[src/rtl/edge_event_logger_pkg.sv]
// Shared types and helpers for the edge event logger: event kind codes,
// the parameterized event record macro and the saturating counter step.

// Event record {kind, ts}; width-parameterized so the logger can size it.
`define EDGE_EVENT_T(W) struct packed { logic kind; logic [(W)-1:0] ts; }

package edge_log_pkg;

  localparam logic KIND_RISE = 1'b1;
  localparam logic KIND_FALL = 1'b0;

  localparam int CNT_W = 8;
  typedef logic [CNT_W-1:0] cnt_t;
  localparam cnt_t CNT_MAX = '1;

  // Increment that sticks at the top value instead of wrapping.
  function automatic cnt_t sat_inc(input cnt_t v);
    return (v == CNT_MAX) ? v : v + cnt_t'(1);
  endfunction

endpackage

[src/rtl/edge_event_logger_if.sv]
// Event stream from the logger FIFO head to the status/CSR reader.

interface edge_event_logger_if #(
  parameter int TS_WIDTH = 8
);

  logic                EV_VALID;
  logic                EV_READY;
  logic                EV_KIND;
  logic [TS_WIDTH-1:0] EV_TS;

  modport master (
    output EV_VALID,
    output EV_KIND,
    output EV_TS,
    input  EV_READY
  );

  modport slave (
    input  EV_VALID,
    input  EV_KIND,
    input  EV_TS,
    output EV_READY
  );

endinterface

[src/rtl/edge_event_logger_sync.sv]
// Two-flop synchronizer for the asynchronous XIN pin plus a history flop
// used to turn the synchronized level into single-cycle rise/fall pulses.

module edge_sync (
  input  logic CLK,
  input  logic RESET,
  input  logic XIN,
  output logic RISE,
  output logic FALL
);

  logic s1;
  logic s2;
  logic s3;

  // Sync chain; cleared on reset so XIN held high across release shows one rise.
  always_ff @(posedge CLK) begin
    if (RESET) begin
      s1 <= 1'b0;
      s2 <= 1'b0;
      s3 <= 1'b0;
    end else begin
      s1 <= XIN;
      s2 <= s1;
      s3 <= s2;
    end
  end

  assign RISE = s2 & ~s3;
  assign FALL = ~s2 & s3;

endmodule

[src/rtl/edge_event_logger.sv]
// Edge event logger: counts synchronized rise/fall edges of XIN in
// saturating counters and queues timestamped events for a downstream reader.

module edge_event_logger
  import edge_log_pkg::*;
#(
  parameter int TS_WIDTH = 8,
  parameter int DEPTH    = 4
) (
  input  logic                CLK,
  input  logic                RESET,
  input  logic                XIN,
  input  logic                CLR,
  output logic [CNT_W-1:0]    RISE_CNT,
  output logic [CNT_W-1:0]    FALL_CNT,
  output logic                OVERFLOW,
  edge_event_logger_if.master ev
);

  localparam int PTR_W = $clog2(DEPTH);

  typedef logic [PTR_W-1:0] ptr_t;
  typedef logic [PTR_W:0]   occ_t;
  typedef `EDGE_EVENT_T(TS_WIDTH) event_t;

  localparam occ_t OCC_FULL = occ_t'(DEPTH);

  logic                rise;
  logic                fall;
  logic                edge_det;
  logic [TS_WIDTH-1:0] ts;
  cnt_t                rise_cnt;
  cnt_t                fall_cnt;
  logic                overflow;

  event_t              mem [DEPTH];
  ptr_t                wr_ptr;
  ptr_t                rd_ptr;
  occ_t                count;
  logic                ev_valid;
  logic                full;
  logic                push;
  logic                pop;
  logic                drop;
  event_t              new_ev;
  event_t              head;

  edge_sync u_sync (
    .CLK   (CLK),
    .RESET (RESET),
    .XIN   (XIN),
    .RISE  (rise),
    .FALL  (fall)
  );

  assign edge_det = rise | fall;
  assign ev_valid = (count != '0);
  assign full     = (count == OCC_FULL);
  assign pop      = ev_valid & ev.EV_READY;

  // A pop in the same cycle frees a slot, so a full FIFO can still accept.
  assign push     = edge_det & ~CLR & (~full | pop);
  assign drop     = edge_det & ~CLR & full & ~pop;

  assign new_ev.kind = rise ? KIND_RISE : KIND_FALL;
  assign new_ev.ts   = ts;

  // Free-running timestamp; the soft clear deliberately leaves it alone.
  always_ff @(posedge CLK) begin
    if (RESET) begin
      ts <= '0;
    end else begin
      ts <= ts + 1'b1;
    end
  end

  // Saturating edge counters; an edge coinciding with CLR is not counted.
  always_ff @(posedge CLK) begin
    if (RESET || CLR) begin
      rise_cnt <= '0;
      fall_cnt <= '0;
    end else begin
      if (rise) rise_cnt <= sat_inc(rise_cnt);
      if (fall) fall_cnt <= sat_inc(fall_cnt);
    end
  end

  // Sticky overflow: an event was lost because no slot was available.
  always_ff @(posedge CLK) begin
    if (RESET || CLR) begin
      overflow <= 1'b0;
    end else if (drop) begin
      overflow <= 1'b1;
    end
  end

  // FIFO control: pointers wrap naturally since DEPTH is a power of two.
  always_ff @(posedge CLK) begin
    if (RESET || CLR) begin
      wr_ptr <= '0;
      rd_ptr <= '0;
      count  <= '0;
    end else begin
      if (push) wr_ptr <= wr_ptr + ptr_t'(1);
      if (pop)  rd_ptr <= rd_ptr + ptr_t'(1);
      case ({push, pop})
        2'b10:   count <= count + occ_t'(1);
        2'b01:   count <= count - occ_t'(1);
        default: count <= count;
      endcase
    end
  end

  // FIFO storage holds data only; validity comes from count.
  always_ff @(posedge CLK) begin
    if (push) begin
      mem[wr_ptr] <= new_ev;
    end
  end

  assign head = mem[rd_ptr];

  // Head fields are forced to 0 when empty so nothing uninitialized escapes.
  assign ev.EV_VALID = ev_valid;
  assign ev.EV_KIND  = ev_valid ? head.kind : 1'b0;
  assign ev.EV_TS    = ev_valid ? head.ts   : '0;

  assign RISE_CNT = rise_cnt;
  assign FALL_CNT = fall_cnt;
  assign OVERFLOW = overflow;

endmodule
[src/flat_wrapper.sv]
// flat-port wrapper written by rule: the top's interface ports become plain ports
module edge_event_logger_flat import edge_log_pkg::*;
#(
  parameter int TS_WIDTH = 8,
  parameter int DEPTH    = 4
)
  (CLK, RESET, XIN, CLR, RISE_CNT, FALL_CNT, OVERFLOW, ev_EV_VALID, ev_EV_KIND, ev_EV_TS, ev_EV_READY);
  edge_event_logger_if #(.TS_WIDTH(TS_WIDTH)) ev_i ();
  input  logic CLK;
  input  logic RESET;
  input  logic XIN;
  input  logic CLR;
  output logic [CNT_W-1:0] RISE_CNT;
  output logic [CNT_W-1:0] FALL_CNT;
  output logic OVERFLOW;
  output wire logic [$bits(ev_i.EV_VALID)-1:0] ev_EV_VALID;
  output wire logic [$bits(ev_i.EV_KIND)-1:0] ev_EV_KIND;
  output wire logic [$bits(ev_i.EV_TS)-1:0] ev_EV_TS;
  input wire logic [$bits(ev_i.EV_READY)-1:0] ev_EV_READY;
  assign ev_EV_VALID = ev_i.EV_VALID;
  assign ev_EV_KIND = ev_i.EV_KIND;
  assign ev_EV_TS = ev_i.EV_TS;
  assign ev_i.EV_READY = ev_EV_READY;
  edge_event_logger #(.TS_WIDTH(TS_WIDTH), .DEPTH(DEPTH)) u_core (.CLK(CLK), .RESET(RESET), .XIN(XIN), .CLR(CLR), .RISE_CNT(RISE_CNT), .FALL_CNT(FALL_CNT), .OVERFLOW(OVERFLOW), .ev(ev_i));
endmodule
[config.mk]
export PLATFORM = asap7
export DESIGN_NAME = edge_event_logger_flat
export DESIGN_NICKNAME = d
export VERILOG_FILES = /design/src/rtl/edge_event_logger_pkg.sv /design/src/rtl/edge_event_logger_if.sv /design/src/rtl/edge_event_logger_sync.sv /design/src/rtl/edge_event_logger.sv /design/src/flat_wrapper.sv
export SDC_FILE = /design/constraint.sdc
export NUM_CORES = 1
export LEC_CHECK = 0
export BUFFER_PORTS_ARGS = -buffer_cell BUFx2_ASAP7_75t_R
export CAP_MARGIN = 20
export CORE_UTILIZATION = 30
export CORNER = BC
export CTS_CLUSTER_SIZE = 10
export DETAILED_ROUTE_END_ITERATION = 8
export PLACE_DENSITY = 0.44
export RECOVER_POWER = 50
export SYNTH_ARGS = -nofsm -noshare
export SYNTH_HDL_FRONTEND = slang
export SYNTH_HIERARCHICAL = 1
export SYNTH_MINIMUM_KEEP_SIZE = 0
export SYNTH_SLANG_ARGS = --single-unit
[constraint.sdc]
# times in ps, capacitances in fF
create_clock -name CLK -period 410 [get_ports CLK]
set_clock_uncertainty 15 [all_clocks]
set_input_delay 82 -clock CLK [delete_from_list [all_inputs] [get_ports CLK]]
set_output_delay 82 -clock CLK [all_outputs]
set_load 5 [all_outputs]
==> flow_summary.yaml, run 1 <==
critical_path:
  critPathRequiredTime_ps: 313
  slowest_delay_ps: 57
  critPathKind: "reg -> out"
  cp-end-kind: "output port"
  crit_path_cell_trace: "INVx1 > OA211x2 > OA21x2 > BUFx2"
  cp-start-kind: "flop"
  crit_arrival_ps: 209
  slowest_stage: "DFFHQNx1"
  critPathMaxFanout: 10
yosys:
  ys_ff_latch: 73
  synth_cell_types: 28
  avgSynthCellArea_um2: 0.132
  yosys.area_share.simple_pct: 25.8
  yosys.area_share.adder_pct: 0
  netlist_area_um2: 50.6
  ys_seq_area_share_pct: 42.1
  synth-compound-area-share_pct: 21.9
  yosysTopAreaCellShare_pct: 42.1
  synth_area_leader_cell: "DFFHQNx1"
  synth_comb_area_leader: "simple AND/OR/NAND/NOR gates"
  synth_area_leaders: "DFFHQNx1, AOI21x1, AND4x1"
  synth_nets: 388
  yosys_warnings: 34
  syn-instance-count: 383
  synth_xor_area_share_pct: 2.22
global_routing:
  grt_use_m3_pct: 8.73
  track_usage_pct: 5.14
  globalRoute.busiestLayer: "M2"
  grt_pass1_vias: 3002
  use_m2_pct: 12.8
  grt_max_degree: 45
  use_m4_pct: 1.43
  grt_pass1_wl_mm: 1.46
  grt-ovfl-total: 0
timing:
  hold_viol: 0
  finalCritPeriodShare_pct: 74.5
  finalSetupViolCount: 0
  maxSlewViolCount: 0
  tightest_slew_ps: 126
  max_freq_ghz: 3.27
  rsz0062_at_grt: "false"
  period_needed_ps: 306
  relSlewSlack_pct: 60.6
  setup_tns_ps: 0
power:
  p_per_area_nw_per_um2: 10200
  ir_drop_uv: 2340
  pwr-share-clk_pct: 37.2
  netSwitchingFraction_pct: 23.1
  leakagePower_nw: 35.1
  power.total_uw: 571
  p_int_uw: 439
  p_seq_share_pct: 53.7
  power.switching_uw: 132
  p_comb_share_pct: 9.0
min_path:
  worstHoldPathType: "reg -> reg"
cts:
  clk_pin_slew_ps: 17
  cts_hold_buf: 0
  numCtsBuffers: 9
  clk_latency_ps: 47
  clock-sinks: 73
  clockRootBuffer: "BUFx4"
  cts_tree: "done"
  postCtsSetupBuffers: 0
  ctsResizeCount: 0
  cts_buffer_depth: 2
  h-tree-depth: 3
detailed_routing:
  drt_pass1_iterations: 3
  num_vias: 3238
  drc: 0
  drtIter0Drc: 68
  ant_nets: 0
  vias_per_cell: 6.45
  drt-total-wl_um: 904
  wl_per_cell_um: 1.80
place:
  port_buffers: 31
  globalplace.congestion: 0.520
  dpl_cell_area_um2: 54.0
  numPlacedInstances: 486
  place_hpwl_um: 646
die:
  initial_core_util_pct: 30.9
  fp-row-count: 47
  dieWidth_um: 15.0
  ios: 32
  core_area_um2: 164
  dieHeight_um: 15.0
  dieArea_um2: 224
run_status:
  status: "completed"
finish:
  finish.utilization_pct: 34.1
  fin_area_um2: 55.8
  syn2layout_area_growth_pct: 10.4
  fin_cells: 502
  antenna_cells: 0
  nets: 408
  drive_gt1_share_pct: 29.7
  mostFrequentLayoutCells: "DFFHQNx1, INVx1, AND4x1"
  final_common_cell: "DFFHQNx1"
flow_run:
  max_cap_violations: 0
## worst paths after layout
check,depth (start not counted),end,startpoint,slack (ps)
worst max-delay path,4,ev_EV_TS[1],flop,104
worst min-delay path,1,u_core/u_sync/s2$_SDFF_PP0_,u_core/u_sync/s1$_SDFF_PP0_,19
worst max register to register,7,u_core/wr_ptr[1]$_SDFFE_PP0P_,u_core/u_sync/s2$_SDFF_PP0_,124
worst min register to register,1,u_core/u_sync/s2$_SDFF_PP0_,u_core/u_sync/s1$_SDFF_PP0_,19
## kinds of logic after synthesis
| family | after synthesis |
|---|---|
| and+or+nand+nor | 133 |
| AOI/OAI and AO/OA | 97 |
| DFF | 73 |
| buffers and inverters | 73 |
| xor gates and xnor gates | 7 |
## cell usage after synthesis
master    count
DFFHQNx1     73
INVx1        43
AND4x1       37
AOI21x1      35
NAND2x1      30
BUFx2        27
OA211x2      27
OA21x2       18
NOR2x1       15
AND2x2       11
AND3x1       11
AO21x1        8
OR3x1         8
OR4x1         7
OAI21x1       5
XNOR2x2       5
NAND3x1       4
OR2x2         3
OR5x1         3
AND2x4        2
AOI211x1      2
INVx2         2
XOR2x2        2
AO221x1       1
AOI221x1      1
BUFx3         1
NAND3x2       1
NOR3x1        1
## power by group through the flow
stage                     combinational (mW)  clock (mW)  sequential [mW]
after floorplan                       0.0495           0            0.314
after global placement                0.0519           0            0.317
after detailed placement              0.0521           0            0.317
after CTS                             0.0523       0.217            0.307
after global routing                  0.0548       0.226            0.308
final                                 0.0515       0.213            0.307
## worst max-delay path: cells and delay by family, from the launching register on
kind                   cells  cell delay [ps]
buffers and inverters      2               48
DFF                        1               57
AOI/OAI and AO/OA          2               56
## stage by stage
step           worst slack [ps]  hold WS (ps)
6_report                    104          18.6
5_1_grt                    94.0          19.6
4_1_cts                    99.5          19.1
3_5_place_dp                118          18.9
3_3_place_gp                120          18.2
2_1_floorplan               137          17.4
## flip-flops by register name, summed over array words and instances (netlist names), named ones only
name and count:
u_core/mem 36, u_core/FALL_CNT 8, u_core/RISE_CNT 8, u_core/ts 8
u_core/count 3, u_core/rd_ptr 2, u_core/wr_ptr 2, u_core/OVERFLOW 1
u_core/u_sync/s1 1, u_core/u_sync/s2 1, u_core/u_sync/s3 1
## routing by layer
| metal | share of wire (%) | routed length, µm |
|---|---|---|
| M2 | 47 | 428 |
| M5 | 4.0 | 36 |
| M6 | 0 | 0 |
| M7 | 0 | 0 |
| M4 | 4.3 | 39 |
| M3 | 44 | 400 |
## cell type report
class,count,area (µm²)
Fill cell,797,108
Multi-Input combinational cell,237,25.0
Sequential cell,73,21.3
Timing Repair Buffer,37,2.77
Tap cell,94,2.74
Clock buffer,16,2.00
Inverter,45,1.97
No activity file was read; power rests on OpenSTA's default activity.
==> inputs of run 2 (changes only) <==
--- a/config.mk
+++ b/config.mk
@@ -5,6 +5,7 @@
 export SDC_FILE = /design/constraint.sdc
 export NUM_CORES = 1
 export LEC_CHECK = 0
+export ABC_AREA = 1
 export BUFFER_PORTS_ARGS = -buffer_cell BUFx2_ASAP7_75t_R
 export CAP_MARGIN = 20
 export CORE_UTILIZATION = 30
==> constraint.sdc (replaced) <==
# times in ps, capacitances in fF
create_clock -name CLK -period 310 [get_ports CLK]
set_clock_uncertainty 15 [all_clocks]
set_input_delay 62 -clock CLK [delete_from_list [all_inputs] [get_ports CLK]]
set_output_delay 62 -clock CLK [all_outputs]
set_load 5 [all_outputs]
==> run 2 against run 1 <==
Worst hold slack worse by 10 ps. Register-to-register slack worse by 67 ps. Clock-buffer cell count decreased by 3. Routed wire length fell by 4.6%. Flip-flop and latch count unchanged. Cell count increased by 3.4%. Sequential power up 27%. Combinational power is 20% higher. Utilization is 0.17 points lower. Critical endpoint is now ev_EV_KIND. Largest cell class unchanged.
==> flow_summary.yaml, run 2 <==
die:
  dieHeight_um: 15.0
  fp-row-count: 47
  core_area_um2: 164
  initial_core_util_pct: 30.8
  dieWidth_um: 15.0
  dieArea_um2: 224
  ios: 32
global_routing:
  track_usage_pct: 4.98
  grt_max_degree: 20
  grt_pass1_wl_mm: 1.40
  grt_pass1_vias: 2829
  grt-ovfl-total: 0
yosys:
  synth_area_leaders: "DFFHQNx1, NAND2x1, OAI21x1"
  ys_seq_area_share_pct: 42.2
  netlist_area_um2: 50.4
  syn-instance-count: 387
  synth_ff_type: "DFFHQNx1"
  yosys-top-cells-count: "DFFHQNx1, NAND2x1, INVx1, OAI21x1, AO21x1"
  yosysTopAreaCellShare_pct: 42.2
  yosysMostFrequentCell: "DFFHQNx1"
  synth_cell_types: 25
  avgSynthCellArea_um2: 0.130
  synth_area_leader_cell: "DFFHQNx1"
  yosys_warnings: 34
  ys_ff_latch: 73
  synth_nets: 392
  synthArstFlopShare_pct: 0
detailed_routing:
  num_vias: 3074
  drt_pass1_iterations: 2
  ant_nets: 0
  vias_per_cell: 5.92
  wl_per_cell_um: 1.66
  drtIter0Drc: 69
  drc: 0
  drt-total-wl_um: 862
cts:
  numCtsBuffers: 9
  clockRootBuffer: "BUFx4"
  postCtsSetupBuffers: 0
  clk_latency_ps: 47
  cts_buffer_depth: 2
  cts_tree: "done"
  clk_pin_slew_ps: 18
  clock-sinks: 73
  ctsResizeCount: 0
  cts_hold_buf: 0
  h-tree-depth: 3
timing:
  setup_tns_ps: 0
  period_needed_ps: 290
  hold_viol: 0
  relSlewSlack_pct: 68.1
  maxSlewViolCount: 0
  tightest_slew_ps: 102
  holdWs_ps: 8.16
  finalCritPeriodShare_pct: 93.5
  rsz0062_at_grt: "false"
  max_freq_ghz: 3.45
  finalSetupViolCount: 0
critical_path:
  r2r-end: "u_core/mem[0][5]$_DFFE_PP_"
  rrSetupSlack_ps: 57
  critPathKind: "reg -> out"
  reg2reg_depth: 10
  endpoint: "ev_EV_KIND"
  crit_arrival_ps: 213
  cp-start-kind: "flop"
  cp-end-kind: "output port"
  critPathRequiredTime_ps: 233
  r2r-start: "u_core/u_sync/s3$_SDFF_PP0_"
  critPathMaxFanout: 18
min_path:
  worstHoldPathType: "in -> reg"
finish:
  syn2layout_area_growth_pct: 10.2
  antenna_cells: 0
  fin_area_um2: 55.5
  final_common_cell: "DFFHQNx1"
  largest_reg_flops: 36
  nets: 425
  finish.utilization_pct: 33.9
  drive_gt1_share_pct: 20.5
  largest_register: "u_core/mem"
  mostFrequentLayoutCells: "DFFHQNx1, NAND2x1, INVx1"
run_status:
  status: "completed"
place:
  globalplace.congestion: 0.522
  place_hpwl_um: 619
  port_buffers: 31
  dpl_cell_area_um2: 53.8
power:
  p_per_area_nw_per_um2: 12700
  ir_drop_uv: 2910
  leakagePower_nw: 33.9
flow_run:
  max_cap_violations: 0
## run 2: cell types whose count changed after synthesis, moves of 13 or more
cell	change
OAI21x1	+41
AND4x1	-36
AO21x1	+34
NAND2x1	+32
OA211x2	-25
BUFx2	-21
NOR2x1	+14
AOI21x1	-13
## run 2: critical path: stages (launching register included)
cell and delay (ps):
DFFHQNx1 41, INVx1 42, AO21x1 30, AO21x1 17, AOI21x1 10, BUFx2 23
## run 2: power breakdown
| group | internal [mW] | total (mW) | leakage, nW | switching [mW] |
|---|---|---|---|---|
| sequential | 0.378 | 0.390 | 11.0 | 0.0124 |
| combinational | 0.0250 | 0.0619 | 21.5 | 0.0369 |
| clock | 0.120 | 0.253 | 1.35 | 0.133 |
## run 2: layout make-up
cell class                 instances  area [µm²]
multi-input combinational        246        24.6
fill                             794         108
clock inverter                     3       0.248
timing repair buffer              36        2.76
tap                               94        2.74
inverter                          54        2.43
sequential                        73        21.3
clock buffer                      13        1.50
## run 2: how the worst min path moves through the flow
stage	start	end	slack [ps]	depth (start not counted)
after floorplan	u_core/u_sync/s1$_SDFF_PP0_	u_core/u_sync/s2$_SDFF_PP0_	17	1
after detailed placement	u_core/u_sync/s1$_SDFF_PP0_	u_core/u_sync/s2$_SDFF_PP0_	19	1
after global placement	u_core/mem[2][2]$_DFFE_PP_	u_core/mem[2][2]$_DFFE_PP_	20	1
after global routing	XIN	u_core/u_sync/s1$_SDFF_PP0_	6	3
final	XIN	u_core/u_sync/s1$_SDFF_PP0_	8	3
after CTS	XIN	u_core/u_sync/s1$_SDFF_PP0_	6	3
## run 2: per-stage QoR
stage | total power, mW | worst slack, ps | instances
floorplan | 0.458 | 76.9 | 387
global placement | 0.466 | 58.6 | 503
detailed placement | 0.467 | 60.3 | 503
CTS | 0.713 | 6.04 | 519
global route | 0.726 | 9.42 | 519
finish | 0.705 | 20.2 | 519
## run 2: metal layers
layer  wire, µm  global-route usage [%]
M2          441                    12.9
M3          349                    7.97
M4           39                    1.52
M5           31                    2.27
M6            0                       0
M7            0                       0
## run 2: logic make-up (layout without fill, tap and decap cells)
family                 Yosys count  count (layout)  synth area share [%]
AO/OA/AOI/OAI                  130             130                  27.4
AND/OR/NAND/NOR                116             116                  21.3
flip-flops                      73              73                  42.2
buffers and inverters           68             106                  9.05
==> inputs of run 3 (changes only) <==
--- a/config.mk
+++ b/config.mk
@@ -8,11 +8,13 @@
 export ABC_AREA = 1
 export BUFFER_PORTS_ARGS = -buffer_cell BUFx2_ASAP7_75t_R
 export CAP_MARGIN = 20
+export CELL_PAD_IN_SITES_DETAIL_PLACEMENT = 2
+export CELL_PAD_IN_SITES_GLOBAL_PLACEMENT = 2
 export CORE_UTILIZATION = 30
 export CORNER = BC
 export CTS_CLUSTER_SIZE = 10
 export DETAILED_ROUTE_END_ITERATION = 8
-export PLACE_DENSITY = 0.44
+export PLACE_DENSITY = 0.61
 export RECOVER_POWER = 50
 export SYNTH_ARGS = -nofsm -noshare
 export SYNTH_HDL_FRONTEND = slang
==> run 3 against run 2 <==
Register-to-register slack improved by 10 ps. Maximum frequency decreased by 0.88%. Routed wire length increased by 7.5%. Clock-buffer cell count increased by 1. Combinational power about the same. Worst hold slack improved by 0.33 ps. Highest routed layer unchanged.
==> flow_summary.yaml, run 3 (same netlist as run 2, synthesis figures left out) <==
run_status:
  status: "completed"
finish:
  antenna_cells: 0
  final_common_cell: "DFFHQNx1"
  mostFrequentLayoutCells: "DFFHQNx1, NAND2x1, INVx1"
  largest_register: "u_core/mem"
  syn2layout_area_growth_pct: 10.1
  nets: 426
  drive_gt1_share_pct: 20.0
  largest_reg_flops: 36
cts:
  ctsResizeCount: 0
  clockRootBuffer: "BUFx4"
  numCtsBuffers: 9
  cts_buffer_depth: 2
  clk_pin_slew_ps: 17
  postCtsSetupBuffers: 0
  clock-sinks: 73
  cts_tree: "done"
  cts_hold_buf: 0
  h-tree-depth: 3
  clk_latency_ps: 47
timing:
  max_freq_ghz: 3.42
  finalCritPeriodShare_pct: 94.3
  tightest_slew_ps: 102
  maxSlewViolCount: 0
  rsz0062_at_grt: "false"
  finalSetupViolCount: 0
  hold_viol: 0
  setup_ws_ps: 17.7
  relSlewSlack_pct: 68.2
  period_needed_ps: 292
  setup_tns_ps: 0
global_routing:
  grt-ovfl-total: 0
  grt_pass1_wl_mm: 1.52
  track_usage_pct: 5.41
  grt_pass1_vias: 3227
  grt_max_degree: 20
die:
  fp-row-count: 47
  dieHeight_um: 15.0
  initial_core_util_pct: 30.8
  dieArea_um2: 224
  ios: 32
  dieWidth_um: 15.0
  core_area_um2: 164
critical_path:
  rrSetupSlack_ps: 67
  crit_path_cell_trace: "NAND2x1 > NOR2x1 > AOI21x1 > BUFx2"
  critPathMaxFanout: 10
  slowest_delay_ps: 49
  cp-start-kind: "flop"
  crit_arrival_ps: 215
  slowest_stage: "DFFHQNx1"
  r2r-start: "u_core/u_sync/s2$_SDFF_PP0_"
  critPathRequiredTime_ps: 233
  reg2reg_depth: 10
  cp-end-kind: "output port"
  critPathKind: "reg -> out"
  r2r-end: "u_core/mem[0][7]$_DFFE_PP_"
min_path:
  min_from: "XIN"
  worstHoldPathType: "in -> reg"
  hold_end: "u_core/u_sync/s1$_SDFF_PP0_"
  min_delay_path_depth: 3
detailed_routing:
  wl_per_cell_um: 1.79
  vias_per_cell: 6.00
  drtIter0Drc: 41
  drt_pass1_iterations: 2
  num_vias: 3116
  drt-total-wl_um: 927
  wl_m4_um: 32
  dr_wl_m3_um: 442
  ant_nets: 0
  drc: 0
  wl_m2_um: 418
place:
  globalplace.congestion: 0.541
  dp_slack_ps: 67.6
  place_hpwl_um: 700
  port_buffers: 31
flow_run:
  max_cap_violations: 0
power:
  ir_drop_uv: 3720
  power.total_uw: 715
  p_per_area_nw_per_um2: 12900
  leakagePower_nw: 33.9
-- run 3: cell types whose count changed in the layout (fill, tap and decap cells not counted), sizes merged --
cell  delta
BUF      +2
INV      -2
-- run 3: per-stage QoR --
stage / cells / util [%] / area, µm² / hold slack (ps)
2_1_floorplan: 387 / - / 50.4 / 17.4
3_3_place_gp: 504 / 32.9 / 53.9 / 18.8
3_5_place_dp: 504 / 32.9 / 53.9 / 18.6
4_1_cts: 519 / 34.0 / 55.7 / 6.40
5_1_grt: 519 / 33.9 / 55.5 / 6.18
6_report: 519 / 33.9 / 55.5 / 8.49
-- run 3: metal layers --
layer / vias to the layer above / global-route usage [%] / part of all wire, %
M1: 1312 / - / -
M2: 1705 / 11.9 / 45
M3: 64 / 10.6 / 48
M4: 35 / 1.49 / 3.5
M5: 0 / 2.49 / 3.6
M6: 0 / 0 / 0
M7: - / 0 / 0
-- run 3: final cells by class --
class	instances	area (µm²)
inverter	54	2.43
tap	94	2.74
fill	958	108
multi-input combinational	246	24.4
timing repair buffer	37	2.77
clock inverter	1	0.0729
sequential	73	21.3
clock buffer	14	1.74
-- run 3: power by group --
part | total (mW) | switching, mW | internal, mW
registers | 0.391 | 0.0127 | 0.378
logic | 0.0617 | 0.0369 | 0.0248
clock network | 0.263 | 0.125 | 0.137
total | 0.715 | 0.175 | 0.540
-- run 3: worst max-delay path by stage --
stage	to	from	cells past startpoint
after global routing	ev_EV_KIND	u_core/count[0]$_SDFFE_PP0P_	4
after global placement	ev_EV_TS[2]	flop	5
after detailed placement	ev_EV_KIND	u_core/count[0]$_SDFFE_PP0P_	4
after floorplan	ev_EV_TS[6]	flop	6
after CTS	ev_EV_KIND	u_core/count[0]$_SDFFE_PP0P_	4
final	ev_EV_KIND	u_core/count[0]$_SDFFE_PP0P_	4
-- run 3: worst max-delay path, delay by kind of cell, from the launching register on --
| kind | cells | cell delay, ps |
|---|---|---|
| buffers and inverters | 1 | 23 |
| DFF | 1 | 49 |
| and+or+nand+nor | 2 | 70 |
| AOI/OAI and AO/OA | 1 | 19 |
